--- src/rtl/dac_spi_pkg.sv ---
// Shared types and constants for the DAC SPI word receiver: FSM state encoding,
// per-mode CPOL/CPHA decode, and the default word width and DAC reset code.
package dac_spi_pkg;

    localparam int          DEF_WORD_BITS  = 16;
    localparam logic [15:0] DAC_RESET_CODE = 16'h9E23;

    // Bit n holds the CPOL / CPHA value of SPI mode n.
    localparam logic [3:0] MODE_CPOL = 4'b1100;
    localparam logic [3:0] MODE_CPHA = 4'b1010;

    typedef enum logic [1:0] {
        ST_IDLE,
        ST_SHIFT,
        ST_OVER,
        ST_ABORT
    } rx_state_t;

    function automatic logic mode_cpol(input int mode);
        logic [1:0] m;
        m = mode[1:0];
        return MODE_CPOL[m];
    endfunction

    function automatic logic mode_cpha(input int mode);
        logic [1:0] m;
        m = mode[1:0];
        return MODE_CPHA[m];
    endfunction

    function automatic logic mode_samples_on_rise(input int mode);
        return mode_cpol(mode) == mode_cpha(mode);
    endfunction

endpackage

--- src/rtl/dac_spi_word_receiver_if.sv ---
// Pin-side and result-side signals of the DAC SPI word receiver.
// Carries the delta output only when DAC_RX_DELTA_EN is defined.
interface dac_spi_word_receiver_if
    import dac_spi_pkg::*;
#(
    parameter int WORD_BITS = DEF_WORD_BITS,
    parameter int CNT_W     = 16
);
    logic                   spi_clk;
    logic                   spi_mosi;
    logic                   spi_cs_n;
    logic [WORD_BITS-1:0]   word;
    logic                   word_valid;
    logic                   frame_err;
    logic                   busy;
    logic [CNT_W-1:0]       frame_count;
    logic [CNT_W-1:0]       err_count;
`ifdef DAC_RX_DELTA_EN
    logic signed [WORD_BITS:0] delta;
`endif

    modport slave (
        input  spi_clk, spi_mosi, spi_cs_n,
        output word, word_valid, frame_err, busy, frame_count, err_count
`ifdef DAC_RX_DELTA_EN
        , output delta
`endif
    );

    modport master (
        output spi_clk, spi_mosi, spi_cs_n,
        input  word, word_valid, frame_err, busy, frame_count, err_count
`ifdef DAC_RX_DELTA_EN
        , input delta
`endif
    );
endinterface

--- src/rtl/spi_pin_sync.sv ---
// Two-flop synchronizer for one asynchronous SPI pin plus a history flop
// that yields single-cycle rise/fall strobes.
module spi_pin_sync #(
    parameter bit RST_VAL = 1'b0
) (
    input  logic i_clk,
    input  logic i_reset,
    input  logic i_pin,
    output logic o_level,
    output logic o_rise,
    output logic o_fall
);
    logic r_meta;
    logic r_sync;
    logic r_hist;

    always_ff @(posedge i_clk) begin
        if (i_reset) begin
            r_meta <= RST_VAL;
            r_sync <= RST_VAL;
            r_hist <= RST_VAL;
        end else begin
            r_meta <= i_pin;
            r_sync <= r_meta;
            r_hist <= r_sync;
        end
    end

    assign o_level = r_sync;
    assign o_rise  = r_sync & ~r_hist;
    assign o_fall  = ~r_sync & r_hist;
endmodule

--- src/rtl/dac_spi_word_receiver.sv ---
// Oversampling SPI responder: rebuilds each CS_n frame into a DAC word, flags
// short/long/stalled frames. Optional delta output under DAC_RX_DELTA_EN.
//
// state    | meaning
// ST_IDLE  | waiting for CS_n fall
// ST_SHIFT | collecting bits, stall timer running
// ST_OVER  | more than WORD_BITS edges seen, waiting for CS_n rise
// ST_ABORT | stall timeout reported, waiting for CS_n rise
module dac_spi_word_receiver
    import dac_spi_pkg::*;
#(
    parameter int WORD_BITS      = DEF_WORD_BITS,
    parameter int SPI_MODE       = 0,
    parameter int TIMEOUT_CYCLES = 4096,
    parameter int CNT_W          = 16
) (
    input  logic                    clk50,
    input  logic                    reset,
    dac_spi_word_receiver_if.slave  bus
);
    localparam bit              SCK_IDLE    = mode_cpol(SPI_MODE);
    localparam bit              SAMPLE_RISE = mode_samples_on_rise(SPI_MODE);
    localparam int              BC_W        = $clog2(WORD_BITS + 2);
    localparam int              TM_W        = $clog2(TIMEOUT_CYCLES);
    localparam logic [TM_W-1:0] TM_LOAD     = TM_W'(TIMEOUT_CYCLES - 1);
    localparam logic [BC_W-1:0] BC_FULL     = BC_W'(WORD_BITS);

    logic w_sck_rise, w_sck_fall, w_sck_level;
    logic w_cs_rise, w_cs_fall, w_cs_level;
    logic w_mosi_level, w_mosi_rise, w_mosi_fall;
    logic w_unused_pins;
    logic w_sample;

    spi_pin_sync #(.RST_VAL(SCK_IDLE)) u_sync_sck (
        .i_clk(clk50), .i_reset(reset), .i_pin(bus.spi_clk),
        .o_level(w_sck_level), .o_rise(w_sck_rise), .o_fall(w_sck_fall)
    );
    spi_pin_sync #(.RST_VAL(1'b1)) u_sync_cs (
        .i_clk(clk50), .i_reset(reset), .i_pin(bus.spi_cs_n),
        .o_level(w_cs_level), .o_rise(w_cs_rise), .o_fall(w_cs_fall)
    );
    spi_pin_sync #(.RST_VAL(1'b0)) u_sync_mosi (
        .i_clk(clk50), .i_reset(reset), .i_pin(bus.spi_mosi),
        .o_level(w_mosi_level), .o_rise(w_mosi_rise), .o_fall(w_mosi_fall)
    );

    assign w_unused_pins = w_sck_level ^ w_mosi_rise ^ w_mosi_fall;
    assign w_sample      = SAMPLE_RISE ? w_sck_rise : w_sck_fall;

    rx_state_t              r_state, w_state_nxt;
    logic [BC_W-1:0]        r_bit_cnt;
    logic [TM_W-1:0]        r_timer;
    logic [WORD_BITS-1:0]   r_shift;
    logic                   r_good_q, r_bad_q;
    logic [1:0]             r_arm_cnt;
    logic                   r_armed;
    logic [WORD_BITS-1:0]   r_word;
    logic                   r_word_valid, r_frame_err;
    logic [CNT_W-1:0]       r_frame_count, r_err_count;
    logic                   w_start, w_shift_en, w_good, w_bad;

    always_comb begin
        w_state_nxt = r_state;
        w_start     = 1'b0;
        w_shift_en  = 1'b0;
        w_good      = 1'b0;
        w_bad       = 1'b0;
        case (r_state)
            ST_IDLE: begin
                if (w_cs_fall && r_armed) begin
                    w_state_nxt = ST_SHIFT;
                    w_start     = 1'b1;
                end
            end
            ST_SHIFT: begin
                // A sample edge coinciding with CS_n rise is dropped.
                if (w_cs_rise) begin
                    w_state_nxt = ST_IDLE;
                    w_good      = (r_bit_cnt == BC_FULL);
                    w_bad       = (r_bit_cnt != BC_FULL);
                end else if (w_sample) begin
                    if (r_bit_cnt == BC_FULL) w_state_nxt = ST_OVER;
                    else                      w_shift_en  = 1'b1;
                end else if (r_timer == '0) begin
                    w_state_nxt = ST_ABORT;
                    w_bad       = 1'b1;
                end
            end
            ST_OVER: begin
                if (w_cs_rise) begin
                    w_state_nxt = ST_IDLE;
                    w_bad       = 1'b1;
                end
            end
            ST_ABORT: begin
                if (w_cs_rise) w_state_nxt = ST_IDLE;
            end
            default: w_state_nxt = ST_IDLE;
        endcase
    end

    always_ff @(posedge clk50) begin
        if (reset) begin
            r_state <= ST_IDLE;
        end else begin
            r_state <= w_state_nxt;
        end
    end

    // After reset, only a CS_n fall preceded by a settled high level starts a frame.
    always_ff @(posedge clk50) begin
        if (reset) begin
            r_arm_cnt <= '0;
            r_armed   <= 1'b0;
        end else begin
            if (r_arm_cnt != 2'd3) r_arm_cnt <= r_arm_cnt + 2'd1;
            if (r_arm_cnt == 2'd3 && w_cs_level) r_armed <= 1'b1;
        end
    end

    always_ff @(posedge clk50) begin
        if (reset) begin
            r_bit_cnt <= '0;
            r_timer   <= '0;
            r_shift   <= '0;
            r_good_q  <= 1'b0;
            r_bad_q   <= 1'b0;
        end else begin
            r_good_q <= w_good;
            r_bad_q  <= w_bad;
            if (w_start) begin
                r_bit_cnt <= '0;
                r_timer   <= TM_LOAD;
            end else if (w_shift_en) begin
                r_shift   <= {r_shift[WORD_BITS-2:0], w_mosi_level};
                r_bit_cnt <= r_bit_cnt + BC_W'(1);
                r_timer   <= TM_LOAD;
            end else if (r_state == ST_SHIFT && r_timer != '0) begin
                r_timer <= r_timer - TM_W'(1);
            end
        end
    end

    always_ff @(posedge clk50) begin
        if (reset) begin
            r_word        <= '0;
            r_word_valid  <= 1'b0;
            r_frame_err   <= 1'b0;
            r_frame_count <= '0;
            r_err_count   <= '0;
        end else begin
            r_word_valid <= r_good_q;
            r_frame_err  <= r_bad_q;
            if (r_good_q) begin
                r_word        <= r_shift;
                r_frame_count <= r_frame_count + CNT_W'(1);
            end
            if (r_bad_q && r_err_count != '1) r_err_count <= r_err_count + CNT_W'(1);
        end
    end

`ifdef DAC_RX_DELTA_EN
    logic                       r_have_word;
    logic signed [WORD_BITS:0]  r_delta;

    always_ff @(posedge clk50) begin
        if (reset) begin
            r_have_word <= 1'b0;
            r_delta     <= '0;
        end else if (r_good_q) begin
            r_have_word <= 1'b1;
            r_delta     <= r_have_word ? ($signed({1'b0, r_shift}) - $signed({1'b0, r_word}))
                                       : '0;
        end
    end

    assign bus.delta = r_delta;
`endif

    assign bus.word        = r_word;
    assign bus.word_valid  = r_word_valid;
    assign bus.frame_err   = r_frame_err;
    assign bus.busy        = (r_state != ST_IDLE);
    assign bus.frame_count = r_frame_count;
    assign bus.err_count   = r_err_count;
endmodule

--- src/flat_wrapper.sv ---
// flat-port wrapper written by rule: the top's interface ports become plain ports
module dac_spi_word_receiver_flat import dac_spi_pkg::*;
#(
    parameter int WORD_BITS      = DEF_WORD_BITS,
    parameter int SPI_MODE       = 0,
    parameter int TIMEOUT_CYCLES = 4096,
    parameter int CNT_W          = 16
)
  (clk50, reset, bus_spi_clk, bus_spi_mosi, bus_spi_cs_n, bus_word, bus_word_valid, bus_frame_err, bus_busy, bus_frame_count, bus_err_count);
  dac_spi_word_receiver_if #(.WORD_BITS(WORD_BITS), .CNT_W(CNT_W)) bus_i ();
  input  logic clk50;
  input  logic reset;
  input wire logic [$bits(bus_i.spi_clk)-1:0] bus_spi_clk;
  input wire logic [$bits(bus_i.spi_mosi)-1:0] bus_spi_mosi;
  input wire logic [$bits(bus_i.spi_cs_n)-1:0] bus_spi_cs_n;
  output wire logic [$bits(bus_i.word)-1:0] bus_word;
  output wire logic [$bits(bus_i.word_valid)-1:0] bus_word_valid;
  output wire logic [$bits(bus_i.frame_err)-1:0] bus_frame_err;
  output wire logic [$bits(bus_i.busy)-1:0] bus_busy;
  output wire logic [$bits(bus_i.frame_count)-1:0] bus_frame_count;
  output wire logic [$bits(bus_i.err_count)-1:0] bus_err_count;
  assign bus_i.spi_clk = bus_spi_clk;
  assign bus_i.spi_mosi = bus_spi_mosi;
  assign bus_i.spi_cs_n = bus_spi_cs_n;
  assign bus_word = bus_i.word;
  assign bus_word_valid = bus_i.word_valid;
  assign bus_frame_err = bus_i.frame_err;
  assign bus_busy = bus_i.busy;
  assign bus_frame_count = bus_i.frame_count;
  assign bus_err_count = bus_i.err_count;
  dac_spi_word_receiver #(.WORD_BITS(WORD_BITS), .SPI_MODE(SPI_MODE), .TIMEOUT_CYCLES(TIMEOUT_CYCLES), .CNT_W(CNT_W)) u_core (.clk50(clk50), .reset(reset), .bus(bus_i));
endmodule
--- config.mk ---
export PLATFORM = asap7
export DESIGN_NAME = dac_spi_word_receiver_flat
export DESIGN_NICKNAME = d
export VERILOG_FILES = /design/src/rtl/dac_spi_pkg.sv /design/src/rtl/dac_spi_word_receiver_if.sv /design/src/rtl/spi_pin_sync.sv /design/src/rtl/dac_spi_word_receiver.sv /design/src/flat_wrapper.sv
export SDC_FILE = /design/constraint.sdc
export NUM_CORES = 1
export LEC_CHECK = 0
export BUFFER_PORTS_ARGS = -buffer_cell BUFx4_ASAP7_75t_R
export CORE_MARGIN = 2
export CORE_UTILIZATION = 30
export CORNER = TC
export CTS_BUF_LIST = BUFx4_ASAP7_75t_R BUFx8_ASAP7_75t_R
export CTS_CLUSTER_DIAMETER = 10
export CTS_CLUSTER_SIZE = 14
export DETAILED_ROUTE_END_ITERATION = 8
export GPL_TIMING_DRIVEN = 1
export MAX_ROUTING_LAYER = M5
export SLEW_MARGIN = 20
export SYNTH_ARGS = -nofsm -noshare
export SYNTH_HDL_FRONTEND = slang
export SYNTH_SLANG_ARGS = --single-unit
--- constraint.sdc ---
# times in ps, capacitances in fF
create_clock -name clk50 -period 270 [get_ports clk50]
set_input_delay 27 -clock clk50 [delete_from_list [all_inputs] [get_ports clk50]]
set_output_delay 27 -clock clk50 [all_outputs]
set_load 2 [all_outputs]
==> flow_metrics.tcl, run 1 <==
set metrics [dict create \
    start_util 0.308 \
    grtUsageTotal 0.0514 \
    htree_levels 3 \
    power.density_nw_per_um2 13900 \
    worst_slew_pin_slew_ps 111 \
    rsz0062_at_grt "yes" \
    violations "setup timing" \
    yosysSeqAreaShare 0.466 \
    final_hold_viol_count 0 \
    rows 52 \
    setup_tns_ps -0.981 \
    setup_viol 1 \
    outcome "finished, violations left" \
    fin_worst_skew_ps 5.45 \
    layout_min_cycle_time_ps 271 \
    drc 0 \
    p_leak_nw 80.7 \
    cts_tree "done" \
    antenna_cells 0 \
    grt_max_degree 37 \
    hold_class "in2reg" \
    endpoint_kind "flip-flop" \
    critPathKind "reg2reg" \
    post_drt_wl_per_cell_um 1.60 \
    routed_wl_um 1070 \
    pin_count 56 \
    vias 4005 \
    crit_fanout 7 \
    clkSlewWorstSetupHoldPaths_ps 32 \
    maxCapViolations 0 \
    post-route-period-util 1.00 \
    required_ps 327 \
    min_from "reset" \
    drtIter0Drc 62 \
    clk_latency_ps 68 \
    place_congestion 0.575 \
    relSlewSlack 0.653 \
    grt_pass1_vias 3878 \
    grt.overflow.total 0 \
    postLayoutCellArea_um2 75.9 \
    syn2layout_area_growth_pct 23.8 \
    clock.fmax_ghz 3.69 \
    fin_nets 565 \
    drive_gt1_frac 0.389 \
    ant_nets 0 \
    crit_start "u_core.bus.err_count[4]" \
    portBuffers 55 \
    clk_path_buf_depth 2 \
    dp_hpwl_um 790 \
    yosysWarnings 1 \
    grt_pass1_wl_um 1770 \
    netlist_instances 458 \
    numCtsBuffers 9 \
    slew_viol_final 0 \
    place_ws_ps -8.87 \
    drt-pass1-iter-count 3 \
    core_area_um2 199 \
    power_mw 1.05 \
    synth-async-reset-ratio 0 \
    die-area_um2 335 \
    netlist_area_um2 61.3 \
    cts-root-buf "BUFx4" \
    worstPathArrival_ps 328 \
    via_per_inst 5.99 \
    ys_ff_latch 98 \
    synth_fp_nets 463 \
    netlist-cell-type-count 30 \
    die_width_um 18.3 \
    cts_sinks 98 \
    die_h_um 18.3 \
    layout_setup_ws_ps -0.981 \
    cp-start-kind "flip-flop" \
    placed_area_um2 72.5 \
    synth_top_flop_cell "DFFHQNx1" \
    syn_avg_cell_area_um2 0.134 \
    timing.rr.start "u_core.bus.err_count[4]" \
    vdd_drop_max_v 0.00395 \
]
synth_stat cells, types with 4 or more instances:
cell      count  share of area
DFFHQNx1     98           0.47
INVx1        77          0.055
NAND2x1      58          0.083
OA211x2      36          0.068
AND3x1       33          0.047
BUFx2        19          0.023
AND2x2       17          0.024
AOI21x1      16          0.030
XNOR2x2      13          0.034
OR3x1        12          0.017
NOR2x1        9          0.013
OAI21x1       9          0.017
XOR2x2        9          0.024
OR4x1         8          0.013
AND4x1        7          0.012
OR2x2         6         0.0086
AND5x1        5         0.0095
OR5x1         5         0.0095
AO21x1        4         0.0057
report_power, final:
group	switching [mW]	internal, mW
Combinational	0.146	0.151
Clock	0.169	0.0807
Sequential	0.0255	0.482
Total	0.340	0.714
flip-flops by register name, indices dropped and copies added, names as in the netlist, 2 cells and up:
name and count:
u_core.bus.err_count 16, u_core.bus.frame_count 16, u_core.bus.word 16, u_core.r_arm_cnt 2, u_core.r_bit_cnt 5, u_core.r_shift 16
u_core.r_state 2, u_core.r_timer 12
metal layers:
metal | vias to the layer above | wire length, um | global-route usage
M7 | - | 0 | -
M6 | 0 | 0 | -
M5 | 0 | 22 | 0.00888
M4 | 34 | 76 | 0.0198
M3 | 129 | 497 | 0.0742
M2 | 2138 | 476 | 0.0899
M1 | 1704 | - | -
logic make-up after synthesis:
| kind of cell | after synthesis | share of synthesized area |
|---|---|---|
| AO/OA/AOI/OAI | 72 | 0.139 |
| XOR/XNOR | 23 | 0.0604 |
| buffers and inverters | 98 | 0.0813 |
| flip-flops | 98 | 0.466 |
| AND/OR/NAND/NOR | 167 | 0.254 |
final cells by class:
cell class              instances  area [um^2]
fillers                       934          123
flip-flops and latches         98         28.6
multi-input cells             262         27.9
repair buffers                112         10.6
inverters                      77         3.38
well taps                     104         3.03
clock inverters                 7         1.46
clock buffers                   9        0.919
stage by stage:
stage,util,cells,hold slack [ps]
after detailed placement,0.364,640,47.9
after CTS,0.379,664,6.41
after global placement,0.364,640,47.7
after floorplan,-,458,33.0
final,0.381,669,8.46
after global routing,0.381,669,5.75
worst max-delay path, cell delays in order, from the launching register on:
cell and delay, ps:
DFFHQNx1 58, OR5x1 57, OR3x2 47, OR5x1 47, XNOR2x2 32, AND2x2 19
what timing repair did:
action | in CTS | in global routing
endpoints found under the setup margin | 3 | 6
setup buffers | 2 | 5
hold endpoints to repair | 3 | 0
pin swaps | 5 | 2
resized for setup | 1 | 0
hold buffers | 6 | 0
cell usage in the layout, fill, tap and decap left out, types with 7 or more instances in the layout:
cell type	synthesis	routed
OR3x1	12	11
DFFHQNx1	98	98
AND4x1	7	7
AND3x1	33	32
OA211x2	36	36
NOR2x1	9	9
AND2x2	17	17
XOR2x2	9	9
BUFx3	1	49
INVx1	77	76
XNOR2x2	13	13
AOI21x1	16	16
BUFx4	0	64
OR4x1	8	8
NAND2x1	58	58
OAI21x1	9	9
path summary, 6_finish.rpt:
kind                         endpoint  slack (ps)  cells after the start
max reg2reg  u_core.bus.err_count[11]          -1                      5
min reg2reg  u_core.u_sync_cs.o_level          43                      1
min           u_core.u_sync_cs.r_hist           8                      3
max          u_core.bus.err_count[11]          -1                      5
(Power assumes the default switching activity.)
==> inputs of run 2 (changes only) <==
Clock period 270 ps to 300 ps, I/O delays scaled along.
==> run 2 against run 1 <==
Sequential cell count is the same. Non-clock buffer count is 34 lower. The flow now finishes without violations. Design area shrank 4.8%. Worst hold slack lost 1.5 ps. Clock power fell by 16%. Die area unchanged. Setup slack improved by 11 ps. Combinational power down 14%. Power is 12% lower. Clock skew decreased by 0.63 ps. Largest power group unchanged. Critical path depth unchanged.
==> flow_metrics.tcl, run 2 (same netlist as run 1, synthesis figures left out) <==
set metrics [dict create \
    relSlewSlack 0.617 \
    grt_pass1_vias 3766 \
    crit_fanout 7 \
    drc 0 \
    die-area_um2 335 \
    required_ps 355 \
    worstPathArrival_ps 346 \
    crit_chain "OR5x1, OR3x1, OR5x1, XNOR2x2, AND2x2" \
    htree_levels 3 \
    drive_gt1_frac 0.345 \
    post_drt_wl_per_cell_um 1.70 \
    maxCapViolations 0 \
    power.density_nw_per_um2 12800 \
    critPathKind "reg2reg" \
    start_util 0.308 \
    grt.overflow.total 0 \
    dp_hpwl_um 786 \
    die_width_um 18.3 \
    endpoint_kind "flip-flop" \
    final_common_cell "DFFHQNx1" \
    path_buf_inv 0 \
    clock.fmax_ghz 3.44 \
    drtIter0Drc 62 \
    numCtsBuffers 9 \
    routed_wl_um 1080 \
    clk_latency_ps 67 \
    whs_ps 6.97 \
    power_uw 924 \
    post-cts-setup-buffers 0 \
    cts_sinks 98 \
    vdd_drop_max_v 0.00584 \
    rows 52 \
    final_cell_mix "DFFHQNx1 (98), INVx1 (76), BUFx4 (64)" \
    syn2layout_area_growth_pct 17.8 \
    hold_class "in2reg" \
    grt_pass1_wl_um 1760 \
    die_h_um 18.3 \
    crit_family "simple AND/OR/NAND/NOR gates" \
    fill_cells 944 \
    worst_slew_pin_slew_ps 122 \
    drt-pass1-iter-count 2 \
    grtUsageTotal 0.0514 \
    cts_tree "done" \
    pin_count 56 \
    max_stage_delay_ps 65 \
    post-route-period-util 0.968 \
    place_congestion 0.570 \
    grt_max_degree 37 \
    layout_min_cycle_time_ps 290 \
    fin_worst_skew_ps 4.82 \
    clk_path_buf_depth 2 \
    slowest_stage "DFFHQNx1" \
    setup_tns_ps 0 \
    cp-start-kind "flip-flop" \
    slew_viol_final 0 \
    antenna_cells 0 \
    cpMostUsedCell "OR5x1" \
    portBuffers 55 \
    dp_cells 614 \
    core_area_um2 199 \
    fin_nets 531 \
    clkSlewWorstSetupHoldPaths_ps 31 \
    stdcell_count 635 \
    p_leak_nw 73.5 \
    final_hold_viol_count 0 \
    rsz0062_at_grt "no" \
    ant_nets 0 \
    via_per_inst 6.08 \
    setup_viol 0 \
    cts-root-buf "BUFx4" \
    vias 3861 \
    outcome "finished, final reports clean" \
]
[run 2: cell count changes in the layout (fill, tap and decap cells not counted), moves of 2 or more]
cell,delta
BUFx3,-33
INVx4,+3
CKINVDCx5p33,-2
INVx3,+2
[run 2: where the power goes]
part           switching (mW)  total, mW  internal [mW]  leakage [nW]
Sequential             0.0272      0.461          0.434          21.5
Clock                   0.140      0.208         0.0673          1.84
Combinational           0.125      0.255          0.129          50.1
[run 2: through the flow]
step	setup slack, ps	instance area (um^2)	util
5_1_grt	1.22	72.3	0.362
4_1_cts	9.98	72.1	0.362
3_5_place_dp	13.1	70.1	0.352
2_1_floorplan	12.8	61.3	-
3_3_place_gp	17.1	70.1	0.352
6_report	9.54	72.3	0.362
[run 2: path summary, 6_finish.rpt]
path                                         startpoint                       end  slack, ps  depth (start not counted)
worst max-delay path            u_core.bus.err_count[1]  u_core.bus.err_count[11]         10                          5
worst min-delay path                       bus_spi_cs_n   u_core.u_sync_cs.r_meta          7                          3
worst max register to register  u_core.bus.err_count[1]  u_core.bus.err_count[11]         10                          5
worst min register to register  u_core.u_sync_cs.r_meta  u_core.u_sync_cs.o_level         45                          1
[run 2: cell type report]
class,instances,area [um^2],area share
tap,104,3.03,0.0420
clock buffer,9,0.919,0.0127
timing repair buffer,78,7.73,0.107
clock inverter,7,0.860,0.0119
multi-input combinational,262,27.8,0.384
inverter,77,3.38,0.0468
sequential,98,28.6,0.395
[run 2: repair_timing]
item	CTS	global route
endpoints found under the setup margin	0	0
endpoints found under the hold margin	3	2
gates resized for setup	0	0
hold buffers	3	2
[run 2: per-layer routing]
metal  vias up  routed length, um  global-route usage
M7           -                  0                   -
M5           0                 19             0.00734
M3         124                510              0.0757
M2        2067                469              0.0880
M1        1638                  -                   -
M4          32                 77              0.0216
M6           0                  0                   -
[run 2: worst min-delay path: stages]
cell	delay [ps]
BUFx2	15
BUFx4	24
OR2x2	22
